## src/rtl/io_port_controller.sv

```systemverilog
// Memory-mapped output channel registers plus a button-qualified input capture
// FSM that holds the core in stall while an IN instruction waits for the user.
module io_port_controller #(
    parameter int          DATA_W    = 32,
    parameter int          IN_W      = 16,
    parameter int          N_OUT     = 4,
    parameter logic [31:0] BASE_ADDR = 32'd1000,
    parameter bit          SIGN_EXT  = 1'b1,
    parameter int          TIMEOUT   = 0
) (
    input  logic                    clock,
    input  logic                    rst,
    input  logic [31:0]             adress,
    input  logic [DATA_W-1:0]       writedata,
    input  logic                    MemWrite,
    input  logic                    in_req,
    input  logic                    btn_pulse,
    input  logic [IN_W-1:0]         switches,
    output logic                    stall,
    output logic [DATA_W-1:0]       in_data,
    output logic                    in_valid,
    output logic                    in_timeout,
    output logic [N_OUT*DATA_W-1:0] out_data,
    output logic [N_OUT-1:0]        out_strobe,
    output logic [15:0]             out_count
);
    // state    | meaning
    // IDLE     | no IN pending; button pulses are ignored
    // WAIT_BTN | IN pending, core stalled until button or timeout
    // DONE     | in_data valid for exactly one cycle, stall released
    typedef enum logic [1:0] {
        IDLE     = 2'd0,
        WAIT_BTN = 2'd1,
        DONE     = 2'd2
    } state_t;

    localparam int               CNT_W    = (TIMEOUT > 1) ? $clog2(TIMEOUT + 1) : 1;
    localparam logic [CNT_W-1:0] CNT_LAST = (TIMEOUT > 0) ? CNT_W'(TIMEOUT - 1) : '0;

    state_t            state;
    state_t            state_nxt;
    logic [CNT_W-1:0]  wait_cnt;
    logic              timeout_hit;
    logic [DATA_W-1:0] sw_ext;
    logic [31:0]       wr_offset;
    logic              wr_hit;

    assign timeout_hit = (TIMEOUT > 0) && (state == WAIT_BTN) && (wait_cnt == CNT_LAST);

    always_comb begin
        sw_ext = '0;
        sw_ext[IN_W-1:0] = switches;
        for (int i = IN_W; i < DATA_W; i++) begin
            sw_ext[i] = SIGN_EXT & switches[IN_W-1];
        end
    end

    always_ff @(posedge clock or posedge rst) begin
        if (rst) begin
            state <= IDLE;
        end else begin
            state <= state_nxt;
        end
    end

    // Losing in_req wins over a same-cycle button: the instruction is gone.
    always_comb begin
        state_nxt = state;
        unique case (state)
            IDLE:     if (in_req) state_nxt = WAIT_BTN;
            WAIT_BTN: begin
                if (!in_req) begin
                    state_nxt = IDLE;
                end else if (btn_pulse || timeout_hit) begin
                    state_nxt = DONE;
                end
            end
            DONE:     state_nxt = IDLE;
            default:  state_nxt = IDLE;
        endcase
    end

    always_comb begin
        stall    = in_req && (state != DONE) && !rst;
        in_valid = (state == DONE);
    end

    always_ff @(posedge clock or posedge rst) begin
        if (rst) begin
            wait_cnt <= '0;
        end else if (state != WAIT_BTN) begin
            wait_cnt <= '0;
        end else if ((TIMEOUT > 0) && !timeout_hit) begin
            wait_cnt <= wait_cnt + CNT_W'(1);
        end
    end

    always_ff @(posedge clock or posedge rst) begin
        if (rst) begin
            in_data    <= '0;
            in_timeout <= 1'b0;
        end else if (state == WAIT_BTN && in_req) begin
            if (btn_pulse) begin
                in_data    <= sw_ext;
                in_timeout <= 1'b0;
            end else if (timeout_hit) begin
                in_data    <= '0;
                in_timeout <= 1'b1;
            end
        end
    end

    // Unsigned offset: addresses below BASE_ADDR wrap to huge values and miss.
    assign wr_offset = adress - BASE_ADDR;
    assign wr_hit    = MemWrite && (wr_offset < 32'(N_OUT));

    always_ff @(posedge clock or posedge rst) begin
        if (rst) begin
            out_data   <= '0;
            out_strobe <= '0;
            out_count  <= '0;
        end else begin
            out_strobe <= '0;
            for (int i = 0; i < N_OUT; i++) begin
                if (wr_hit && wr_offset == 32'(i)) begin
                    out_data[i*DATA_W +: DATA_W] <= writedata;
                    out_strobe[i]                <= 1'b1;
                end
            end
            if (wr_hit && out_count != 16'hFFFF) begin
                out_count <= out_count + 16'd1;
            end
        end
    end
endmodule

```

## config.mk

```make
export PLATFORM = asap7
export DESIGN_NAME = io_port_controller
export DESIGN_NICKNAME = d
export VERILOG_FILES = /design/src/rtl/io_port_controller.sv
export SDC_FILE = /design/constraint.sdc
export NUM_CORES = 1
export LEC_CHECK = 0
export BUFFER_PORTS_ARGS = -buffer_cell BUFx4_ASAP7_75t_R
export CORE_MARGIN = 2
export CORE_UTILIZATION = 53
export CORNER = BC
export CTS_CLUSTER_DIAMETER = 15
export DETAILED_ROUTE_END_ITERATION = 12
export GPL_TIMING_DRIVEN = 0
export MAX_ROUTING_LAYER = M5
export PLACE_DENSITY = 0.88
export RECOVER_POWER = 50
export REMOVE_ABC_BUFFERS = 1
export SYNTH_ARGS = -nofsm -noshare
export SYNTH_HDL_FRONTEND = slang
export SYNTH_SLANG_ARGS = --single-unit
```

## constraint.sdc

```tcl
# times in ps, capacitances in fF
create_clock -name clock -period 631 [get_ports clock]
set_clock_uncertainty 5 [all_clocks]
set_input_delay 63.1 -clock clock [delete_from_list [all_inputs] [get_ports clock]]
set_output_delay 63.1 -clock clock [all_outputs]
set_load 1 [all_outputs]
```

* Yosys cells after proc, flatten, opt, wreduce, memory -nomap -nowiden *
Cells that the tools add are included.
Widths: inputs -> output; s select.

cells by class
  order comparisons = 1
  equal/unequal tests = 9
  reduce and logical (&&, ||, !) cells = 14
  muxes and demuxes = 10
  add/sub/neg operators = 2

operator list
  cell                    count
  $eq 32x2->1 const B     2
  $eq 32x1->1 const B     1
  $logic_not 32->1        1
  $lt 32x3->1 const B     1
  $mux 32                 1
  $sub 32x10->32 const B  1
  $add 16x1->16 const B   1
  $ne 16x16->1 const B    1
  $logic_and 1x1->1       9
  $mux 2                  3
  $mux 1                  5
  $ne 2x2->1 const B      2
  $pmux 2 s2              1
  $reduce_and 2->1        2
  $ne 3x3->1 const B      1
  $eq 2x1->1 const B      1
  $eq 2x2->1 const B      1
  $logic_not 2->1         1
  $logic_not 1->1         1

storage, ports and cells
  word-level logic and storage cells = 45
  register bits after elaboration = 183
  input bits = 85

* Depth between registers and ports, before layout *
Gate-level depths: netlist (run 1).

  word-level depth = 5
  depth in mapped cells = 10

* Worst setup path after synthesis (run 1) *
Ideal clock, no wire load.

  path kind = input to output
  from = input port rst
  to = output port stall
  arrival = 519.7 ps
  slack = 43.2 ps
  stages = 2
  cells stage by stage = INVx1 > OA211x2

on the way
  cells in the longest elaborated chain, start to end = 2

RTL lines
  what                              line  source
  start, declared                   12    input logic rst,
  $logic_not 1->1 (no source line)  --
  $logic_and 1x1->1                 84    stall = in_req && (state != DONE) && !rst;
  end, declared                     19    output logic stall,

Every way passes these cells.

* Worst setup path after layout (run 1) *
  from = input port adress[5]
  to = register out_data[23]

on the way
  cells in the longest elaborated chain, start to end = 4

RTL lines
  what                           line  source
  start, declared                13    input logic [31:0] adress,
  $sub 32x10->32 (*)             114   assign wr_offset = adress - BASE_ADDR;
  $lt 32x3->1                    115   assign wr_hit = MemWrite && (wr_offset < 32'(N_OUT));
  $logic_and 1x1->1              115
  $logic_and 1x1->1 (*)          125   if (wr_hit && wr_offset == 32'(i)) begin
  end signal, assigned by index  126   out_data[i*DATA_W +: DATA_W] <= writedata;
  end, declared                  23    output logic [N_OUT*DATA_W-1:0] out_data,

Every way passes the cells marked *; elsewhere a longest branch is shown, timed or not.
A chain may end at the register's enable or synchronous reset.

==> reports/results.tsv, run 1 <==
stage	metric	value	unit
clocking	worst-skew pair later-pin latency	64	ps
layout	register area	62.93	sq um
power_and_ir_drop	cell leakage power	92.51	nW
detailed_routing	number of routed nets with antenna violations	0	
sta	final setup fails	0	
clocking	clock sinks	166	
critical_path	worst path required time	680	ps
critical_path	reg2reg path depth	7	
clocking	htree depth	4	
clocking	CTS tree	built	
layout	Nets	1297	
synth	Async SR Flop Fraction	1.000	
critical_path	R2R Path Start	out_count[3]$_DFFE_PP0P_	
synth	area leader, netlist	DFFASRHQNx1	
hold_path	hold path depth	2	
detailed_routing	M2 wire length	1.006	mm
layout	Fillers	1034	
critical_path	critical path's top delay family	simple AND/OR/NAND/NOR gates	
critical_path	CP max FO	38	
placed_design	hpwl dp	2.267	mm
floorplan	height of the die	18.95	microns
global_route	first-pass GRT wire length	4.643	mm
synth	Post-synth top cells	180 x INVx1, 166 x DFFASRHQNx1, 146 x OA21x2, 132 x AO21x1, 26 x BUFx2	
outcome	outcome	complete, no violations	
placed_design	I/O Buffers	266	
layout	multi-input logic area	41.66	sq um
global_route	GR Overflow Total	0	
sta	RSZ-0062 raised after global routing	no	
sta	fin crit period	382.7	ps
clocking	clock root cell	BUFx4	
detailed_routing	routed wl M4	385	microns
placed_design	Placer Congestion	0.5975	
layout	fraction of layout cells with a size suffix above 1	0.4142	
sta	slew at the pin closest to its max-slew limit	289.9	ps
layout	Antenna Cells	0	
clocking	Post-CTS Hold Buffers	0	
detailed_routing	Initial DRC Count	227	
sta	final-report hold violation count	0	
critical_path	crit end category	register	
synth	Warnings, synthesis	1	
clocking	Clock Path Buffers	2	
critical_path	Buf/Inv on CP	3	
critical_path	worst setup path class	in -> reg	
global_route	GRT Total Usage	0.1319	
sta	relative slew slack	0.09395	
synth	top_reg_cell synth	DFFASRHQNx1	
floorplan	die area	359.2	sq um
floorplan	die width	18.95	microns
sta	Setup TNS	0	ps
synth	most common cell in the netlist	INVx1	
floorplan	num rows	54	
synth	Synth top area share	0.5311	
power_and_ir_drop	overall power	0.0007141	W
synth	Syn Area/Cell	0.1445	sq um
detailed_routing	Initial DRT Pass Iterations	4	
critical_path	CP Launch Point	adress[5]	
synth	Yosys reg bits	166	
critical_path	critical path's slowest cell	AND5x2	
global_route	number of global-route vias before repair	8296	
critical_path	Crit path depth	10	
synth	top cells by area, synth	DFFASRHQNx1 53%, OA21x2 13%, AO21x1 9.7%	
detailed_routing	DRC errors left	0	
critical_path	reg-to-reg slack, setup	322	ps
clocking	Setup Buffers After CTS	0	
detailed_routing	Vias per Instance	6.795	
global_route	largest net degree at the start of global routing	62	
hold_path	HP Start	btn_pulse	
layout	area growth from synthesis to final layout	32.98	%
synth	Synth Instances	820	
critical_path	crit-path cells	BUFx4, OA211x2, AO21x1, OR3x2, AOI22x1, AND5x2, BUFx16f, BUFx16f, NAND2x2, OA21x2	
critical_path	most frequent CP cell	BUFx16f	
synth	synthesized area	118.5	sq um
floorplan	Ports	268	
clocking	total of cells resized after clock tree synthesis	0	
detailed_routing	vias	9051	
power_and_ir_drop	Worst VDD drop	2.805	mV
floorplan	Initial Utilization	0.5473	
detailed_routing	WL M3	1.501	mm
sta	hold_ws	4.013	ps
layout	fin util	0.7277	
power_and_ir_drop	Power Density	4532	nW/um^2
synth	Synth cell types	34	
sta	Max Fclk	2.613	GHz
detailed_routing	drt total wl	3.100	mm
run	Max Cap Viol	0	
floorplan	core footprint	216.5	sq um
layout	Finished Layout Cells	1332	
synth	register area share after synthesis	0.5311	
sta	Final period util	0.6065	
critical_path	crit path DAT	432	ps
detailed_routing	Avg WL per Cell	2.327	microns
clocking	Clock transition at path regs	14	ps
clocking	CTS buffer count	17	
critical_path	critical path startpoint category	input port	
sta	fin. max-slew vios	0	
placed_design	dpl cells	1301	
hold_path	Hold Path Class	in -> reg	
critical_path	Crit path largest cell delay	69	ps
==> cell type report <==
type	count	area share
clock buffers	17	0.02138
repair buffers	271	0.1793
tie cells	167	0.04636
well taps	108	0.01999
multi-input cells	409	0.2644
inverters	180	0.04997
clock inverters	14	0.01925
flip-flops and latches	166	0.3994
==> power breakdown <==
part	internal, W	switching, W	leakage, nW
logic	0.0000584	0.0000526	70.8
clock network	0.000170	0.000180	4.52
registers	0.000250	0.00000283	17.2
==> path summary, 6_finish.rpt <==
kind	end
max reg2reg	out_count[12]$_DFFE_PP0P_
min	state[0]$_DFFE_PP0P_
max	out_data[23]$_DFFE_PP0P_
min in group asynchronous	in_data[0]$_DFFE_PP0P_
max in group asynchronous	out_data[55]$_DFFE_PP0P_
min reg2reg	out_count[14]$_DFFE_PP0P_
==> metrics by stage <==
| stage | setup slack (ps) | cell area [sq um] |
|---|---|---|
| finish | 248.3 | 157.6 |
| global route | 252.9 | 157.6 |
| CTS | 270.8 | 158.1 |
| detailed placement | 209.1 | 151.7 |
| global placement | -95.93 | 150.1 |
| floorplan | 43.15 | 119.8 |
==> sequential cells by signal, summed over array words and instances (netlist names) <==
name and count:
in_data 16, out_count 16, out_data 128, out_strobe 4
state 2
==> metal layers <==
layer / up-vias / track usage / share of wire
M1: 3245 / - / -
M2: 4917 / 0.2081 / 0.32
M3: 715 / 0.2038 / 0.48
M4: 174 / 0.04312 / 0.12
M5: 0 / 0.04211 / 0.066
M6: 0 / - / 0
M7: - / - / 0
==> kinds of logic after synthesis <==
family                   share of synthesized area
AO/OA/AOI/OAI                               0.2382
buffers and inverters                       0.1166
flip-flops                                  0.5311
AND/OR/NAND/NOR                            0.09598
XOR/XNOR                                   0.01624
other                                    0.0007383
adder cells (fa/ha/maj)                   0.001107
==> cells in the final DEF, fill, tap and decap left out, types with 2 or more instances in the layout <==
cell          count
OR2x2            20
INVx5             4
XNOR2x2          11
INVx1           180
OR3x2             3
CKINVDCx5p33      2
INVx4             3
AND3x1           12
AOI21x1           7
NAND2x2           4
AND4x1            4
TIEHIx1         166
NOR3x1            3
NOR2x1            8
OR4x2             3
BUFx10           16
OR5x1             7
OR4x1             5
DFFASRHQNx1     166
AND5x1            5
OA21x2          146
BUFx16f           3
CKINVDCx6p67      4
OA211x2           2
NAND2x1           5
AND2x2            7
AND5x2            5
OAI21x1           3
AO21x1          132
OR3x1            10
BUFx4           267
BUFx2             2
NAND3x1           2
Power figures use the tool's default switching activity.
==> run 2, diff against run 1 <==
--- a/config.mk
+++ b/config.mk
@@ -5,15 +5,16 @@
 export SDC_FILE = /design/constraint.sdc
 export NUM_CORES = 1
 export LEC_CHECK = 0
+export ABC_AREA = 1
 export BUFFER_PORTS_ARGS = -buffer_cell BUFx4_ASAP7_75t_R
 export CORE_MARGIN = 2
-export CORE_UTILIZATION = 53
+export CORE_UTILIZATION = 50
 export CORNER = BC
 export CTS_CLUSTER_DIAMETER = 15
 export DETAILED_ROUTE_END_ITERATION = 12
 export GPL_TIMING_DRIVEN = 0
 export MAX_ROUTING_LAYER = M5
-export PLACE_DENSITY = 0.88
+export PLACE_DENSITY = 0.85
 export RECOVER_POWER = 50
 export REMOVE_ABC_BUFFERS = 1
 export SYNTH_ARGS = -nofsm -noshare
==> constraint.sdc (replaced) <==
# times in ps, capacitances in fF
create_clock -name clock -period 340 [get_ports clock]
set_clock_uncertainty 5 [all_clocks]
set_input_delay 34 -clock clock [delete_from_list [all_inputs] [get_ports clock]]
set_output_delay 34 -clock clock [all_outputs]
set_load 1 [all_outputs]
==> run 2 against run 1 <==
  * The run now ends with capacitance limit, slew limit unresolved
  * Utilization down 5.1 points
  * Register-to-register slack worse by 300 ps
  * Total power increased by 99%
  * Critical endpoint is now out_data[114]$_DFFE_PP0P_
==> reports/results.tsv, run 2 <==
stage	metric	value	unit
layout	max FFs per register	128	
clocking	Setup Buffers After CTS	0	
critical_path	worst path required time	387	ps
detailed_routing	Initial DRT Pass Iterations	3	
sta	Max Fclk	3.035	GHz
sta	Setup TNS	0	ps
global_route	first-pass GRT wire length	5.495	mm
global_route	M2 Use GR	0.2074	
synth	Yosys reg bits	166	
clocking	CTS buffer count	17	
synth	most common cell in the netlist	NOR2x1	
power_and_ir_drop	sequential share of power	0.324	
critical_path	R2R Path Start	out_count[0]$_DFFE_PP0P_	
synth	main combinational cell family by area after synthesis	simple AND/OR/NAND/NOR gates	
sta	Final period util	0.9692	
layout	most frequent cells in the layout	343 x NOR2x1, 267 x BUFx4, 201 x INVx1	
global_route	gr busiest metal	M3	
power_and_ir_drop	clock share of power	0.473	
floorplan	num rows	62	
synth	Synth Instances	1074	
layout	commonest non-fill, non-tap cell in the layout	NOR2x1	
synth	Simple-Gate Fraction of Synth Area	0.2930	
layout	fin util	0.6771	
critical_path	CP max FO	32	
clocking	Clock Path Buffers	2	
hold_path	endpoint of the worst hold path	in_data[10]$_DFFE_PP0P_	
floorplan	Ports	268	
placed_design	dpl cells	1574	
synth	Synth cell types	32	
critical_path	crit-path cells	BUFx4, NAND2x1, NOR2x2, NAND2x2, NAND2x2, NOR2x2, AND2x4, XNOR2x2, NAND3x1, NOR2x2, BUFx16f, BUFx16f, BUFx16f, AOI21x1, NOR2x1	
hold_path	HP Start	switches[10]	
synth	Async SR Flop Fraction	1.000	
synth	register area share after synthesis	0.4378	
critical_path	Crit path largest cell delay	36	ps
placed_design	I/O Buffers	266	
critical_path	reg-to-reg slack, setup	19	ps
synth	post-synthesis xor/xnor area fraction	0.01562	
global_route	GR Overflow Total	0	
clocking	clock sinks	166	
detailed_routing	vias	10726	
synth	post-synthesis adder-cell area fraction	0.0009129	
layout	fraction of layout cells with a size suffix above 1	0.2909	
placed_design	hpwl dp	2.653	mm
clocking	clock root cell	BUFx4	
synth	Synth top area share	0.4378	
global_route	M4 usage	0.04244	
power_and_ir_drop	Switching Fraction	0.3172	
global_route	largest net degree at the start of global routing	60	
detailed_routing	Initial DRC Count	169	
detailed_routing	M2 wire length	1.162	mm
sta	RSZ-0062 raised after global routing	no	
detailed_routing	routed wl M4	520	microns
power_and_ir_drop	cell leakage power	101.8	nW
detailed_routing	Avg WL per Cell	2.121	microns
clocking	CTS tree	built	
sta	final-report hold violation count	0	
synth	top_reg_cell synth	DFFASRHQNx1	
detailed_routing	DRC errors left	0	
layout	biggest regs	out_data: 128 flops, in_data: 16 flops, out_count: 16 flops	
clocking	Clock transition at path regs	13	ps
detailed_routing	WL M3	1.827	mm
layout	area growth from synthesis to final layout	33.28	%
power_and_ir_drop	Power Density	7410	nW/um^2
power_and_ir_drop	P_int	0.0009691	W
detailed_routing	number of routed nets with antenna violations	0	
layout	Fillers	1355	
layout	Finished Layout Cells	1709	
layout	Top reg by flops	out_data	
critical_path	reg2reg end	out_count[0]$_DFFE_PP0P_	
floorplan	Initial Utilization	0.5080	
synth	area leader, netlist	DFFASRHQNx1	
critical_path	worst setup path class	in -> reg	
clocking	worst-skew pair later-pin latency	64	ps
outcome	failing checks	capacitance limit, slew limit	
floorplan	die width	20.96	microns
clocking	htree depth	4	
sta	relative slew slack	-0.04387	
sta	fin crit period	329.5	ps
critical_path	critical path's top delay family	simple AND/OR/NAND/NOR gates	
power_and_ir_drop	Worst VDD drop	3.539	mV
synth	Post-synth top cells	343 x NOR2x1, 201 x INVx1, 166 x DFFASRHQNx1, 148 x AOI21x1, 42 x BUFx2	
synth	Warnings, synthesis	1	
placed_design	Placer Congestion	0.6056	
critical_path	critical path startpoint category	input port	
global_route	M3 GRT Util	0.2115	
critical_path	critical path's slowest cell	NOR2x2	
layout	Antenna Cells	0	
floorplan	core footprint	282.9	sq um
synth	top cells by area, synth	DFFASRHQNx1 44%, NOR2x1 21%, AOI21x1 12%	
critical_path	crit path DAT	377	ps
global_route	number of global-route vias before repair	9990	
power_and_ir_drop	combinational fraction of design power	0.204	
sta	fin. max-slew vios	54	
run	Max Cap Viol	1	
sta	slew at the pin closest to its max-slew limit	334.0	ps
critical_path	crit end category	register	
global_route	GRT Total Usage	0.1296	
synth	Compound-Gate Fraction of Synth Area	0.1475	
hold_path	Hold Path Class	in -> reg	
sta	final setup fails	0	
synth	Syn Area/Cell	0.1338	sq um
critical_path	Buf/Inv on CP	4	
power_and_ir_drop	NetSw	0.0004503	W
floorplan	height of the die	20.96	microns
hold_path	hold path depth	4	
critical_path	reg2reg path depth	8	
synth	synthesized area	143.7	sq um
floorplan	die area	439.1	sq um
detailed_routing	Vias per Instance	6.276	
outcome	outcome	finished with violations	
detailed_routing	drt total wl	3.625	mm
layout	Nets	1657	
-- run 2: changes by cell type in the layout (fill, tap and decap cells not counted), sizes merged, moves of 10 or more --
cell and delta:
OR2 -19, NOR2 +341, INV +21, BUF +116, OA21 -144, OR3 -13
AOI21 +141, XNOR2 -10, XOR2 +12, NAND2 +27, AO21 -111, AND5 -10
NAND3 +17
-- run 2: through the flow --
stage	power [W]	hold WS [ps]	area, sq um	setup slack [ps]
2_1_floorplan	0.0005908	30.60	144.7	-182.2
6_report	0.001420	8.549	191.6	10.48
5_1_grt	0.001460	3.998	191.6	2.255
3_5_place_dp	0.0007313	32.92	178.8	-35.02
4_1_cts	0.001423	3.359	191.9	24.43
3_3_place_gp	0.0007217	32.11	175.5	-334.0
-- run 2: tightest hold or removal path, delay by kind of cell --
family | cells | cell delay, ps
AOI/OAI and AO/OA | 1 | 15
buffers and inverters | 3 | 40
-- run 2: cell families after synthesis --
logic type      after synthesis
fa+ha+maj                     1
buf+inv                     267
flops                       166
compound gates              186
xor+xnor                     14
other cells                   2
simple gates                438
-- run 2: final cells by class --
class,count,area [sq um],area share
clock inverters,8,0.9331,0.004871
flip-flops and latches,166,62.93,0.3285
repair buffers,380,37.67,0.1967
multi-input cells,639,65.83,0.3436
tie cells,167,7.305,0.03813
well taps,124,3.616,0.01887
inverters,201,8.792,0.04589
clock buffers,24,4.505,0.02352
-- run 2: how the worst max path moves through the flow --
| stage | start | end | cells past startpoint |
|---|---|---|---|
| 3_3_place_gp | rst | stall | 4 |
| 5_1_grt | adress[7] | out_data[82]$_DFFE_PP0P_ | 15 |
| 2_1_floorplan | rst | stall | 2 |
| 6_report | adress[7] | out_data[114]$_DFFE_PP0P_ | 15 |
| 3_5_place_dp | adress[7] | out_data[117]$_DFFE_PP0P_ | 15 |
| 4_1_cts | out_count[0]$_DFFE_PP0P_ | out_count[0]$_DFFE_PP0P_ | 8 |
-- run 2: power groups by stage --
| stage | clock, W | combinational, W | sequential (W) |
|---|---|---|---|
| final | 0.000671 | 0.000289 | 0.000460 |
| after global routing | 0.000698 | 0.000302 | 0.000460 |
| after CTS | 0.000675 | 0.000289 | 0.000459 |
| after detailed placement | 0 | 0.000262 | 0.000469 |
| after global placement | 0 | 0.000252 | 0.000470 |
| after floorplan | 0 | 0.000121 | 0.000469 |
-- run 2: routing by layer --
metal	vias up	share of wire
M7	-	0
M6	0	0
M1	4023	-
M2	5812	0.32
M3	747	0.50
M5	0	0.031
M4	144	0.14
-- run 2: timing repair --
action,in CTS,in global routing
endpoints found under the setup margin,1,0
hold endpoints to repair,157,0
resized for setup,1,0
hold buffers,103,0
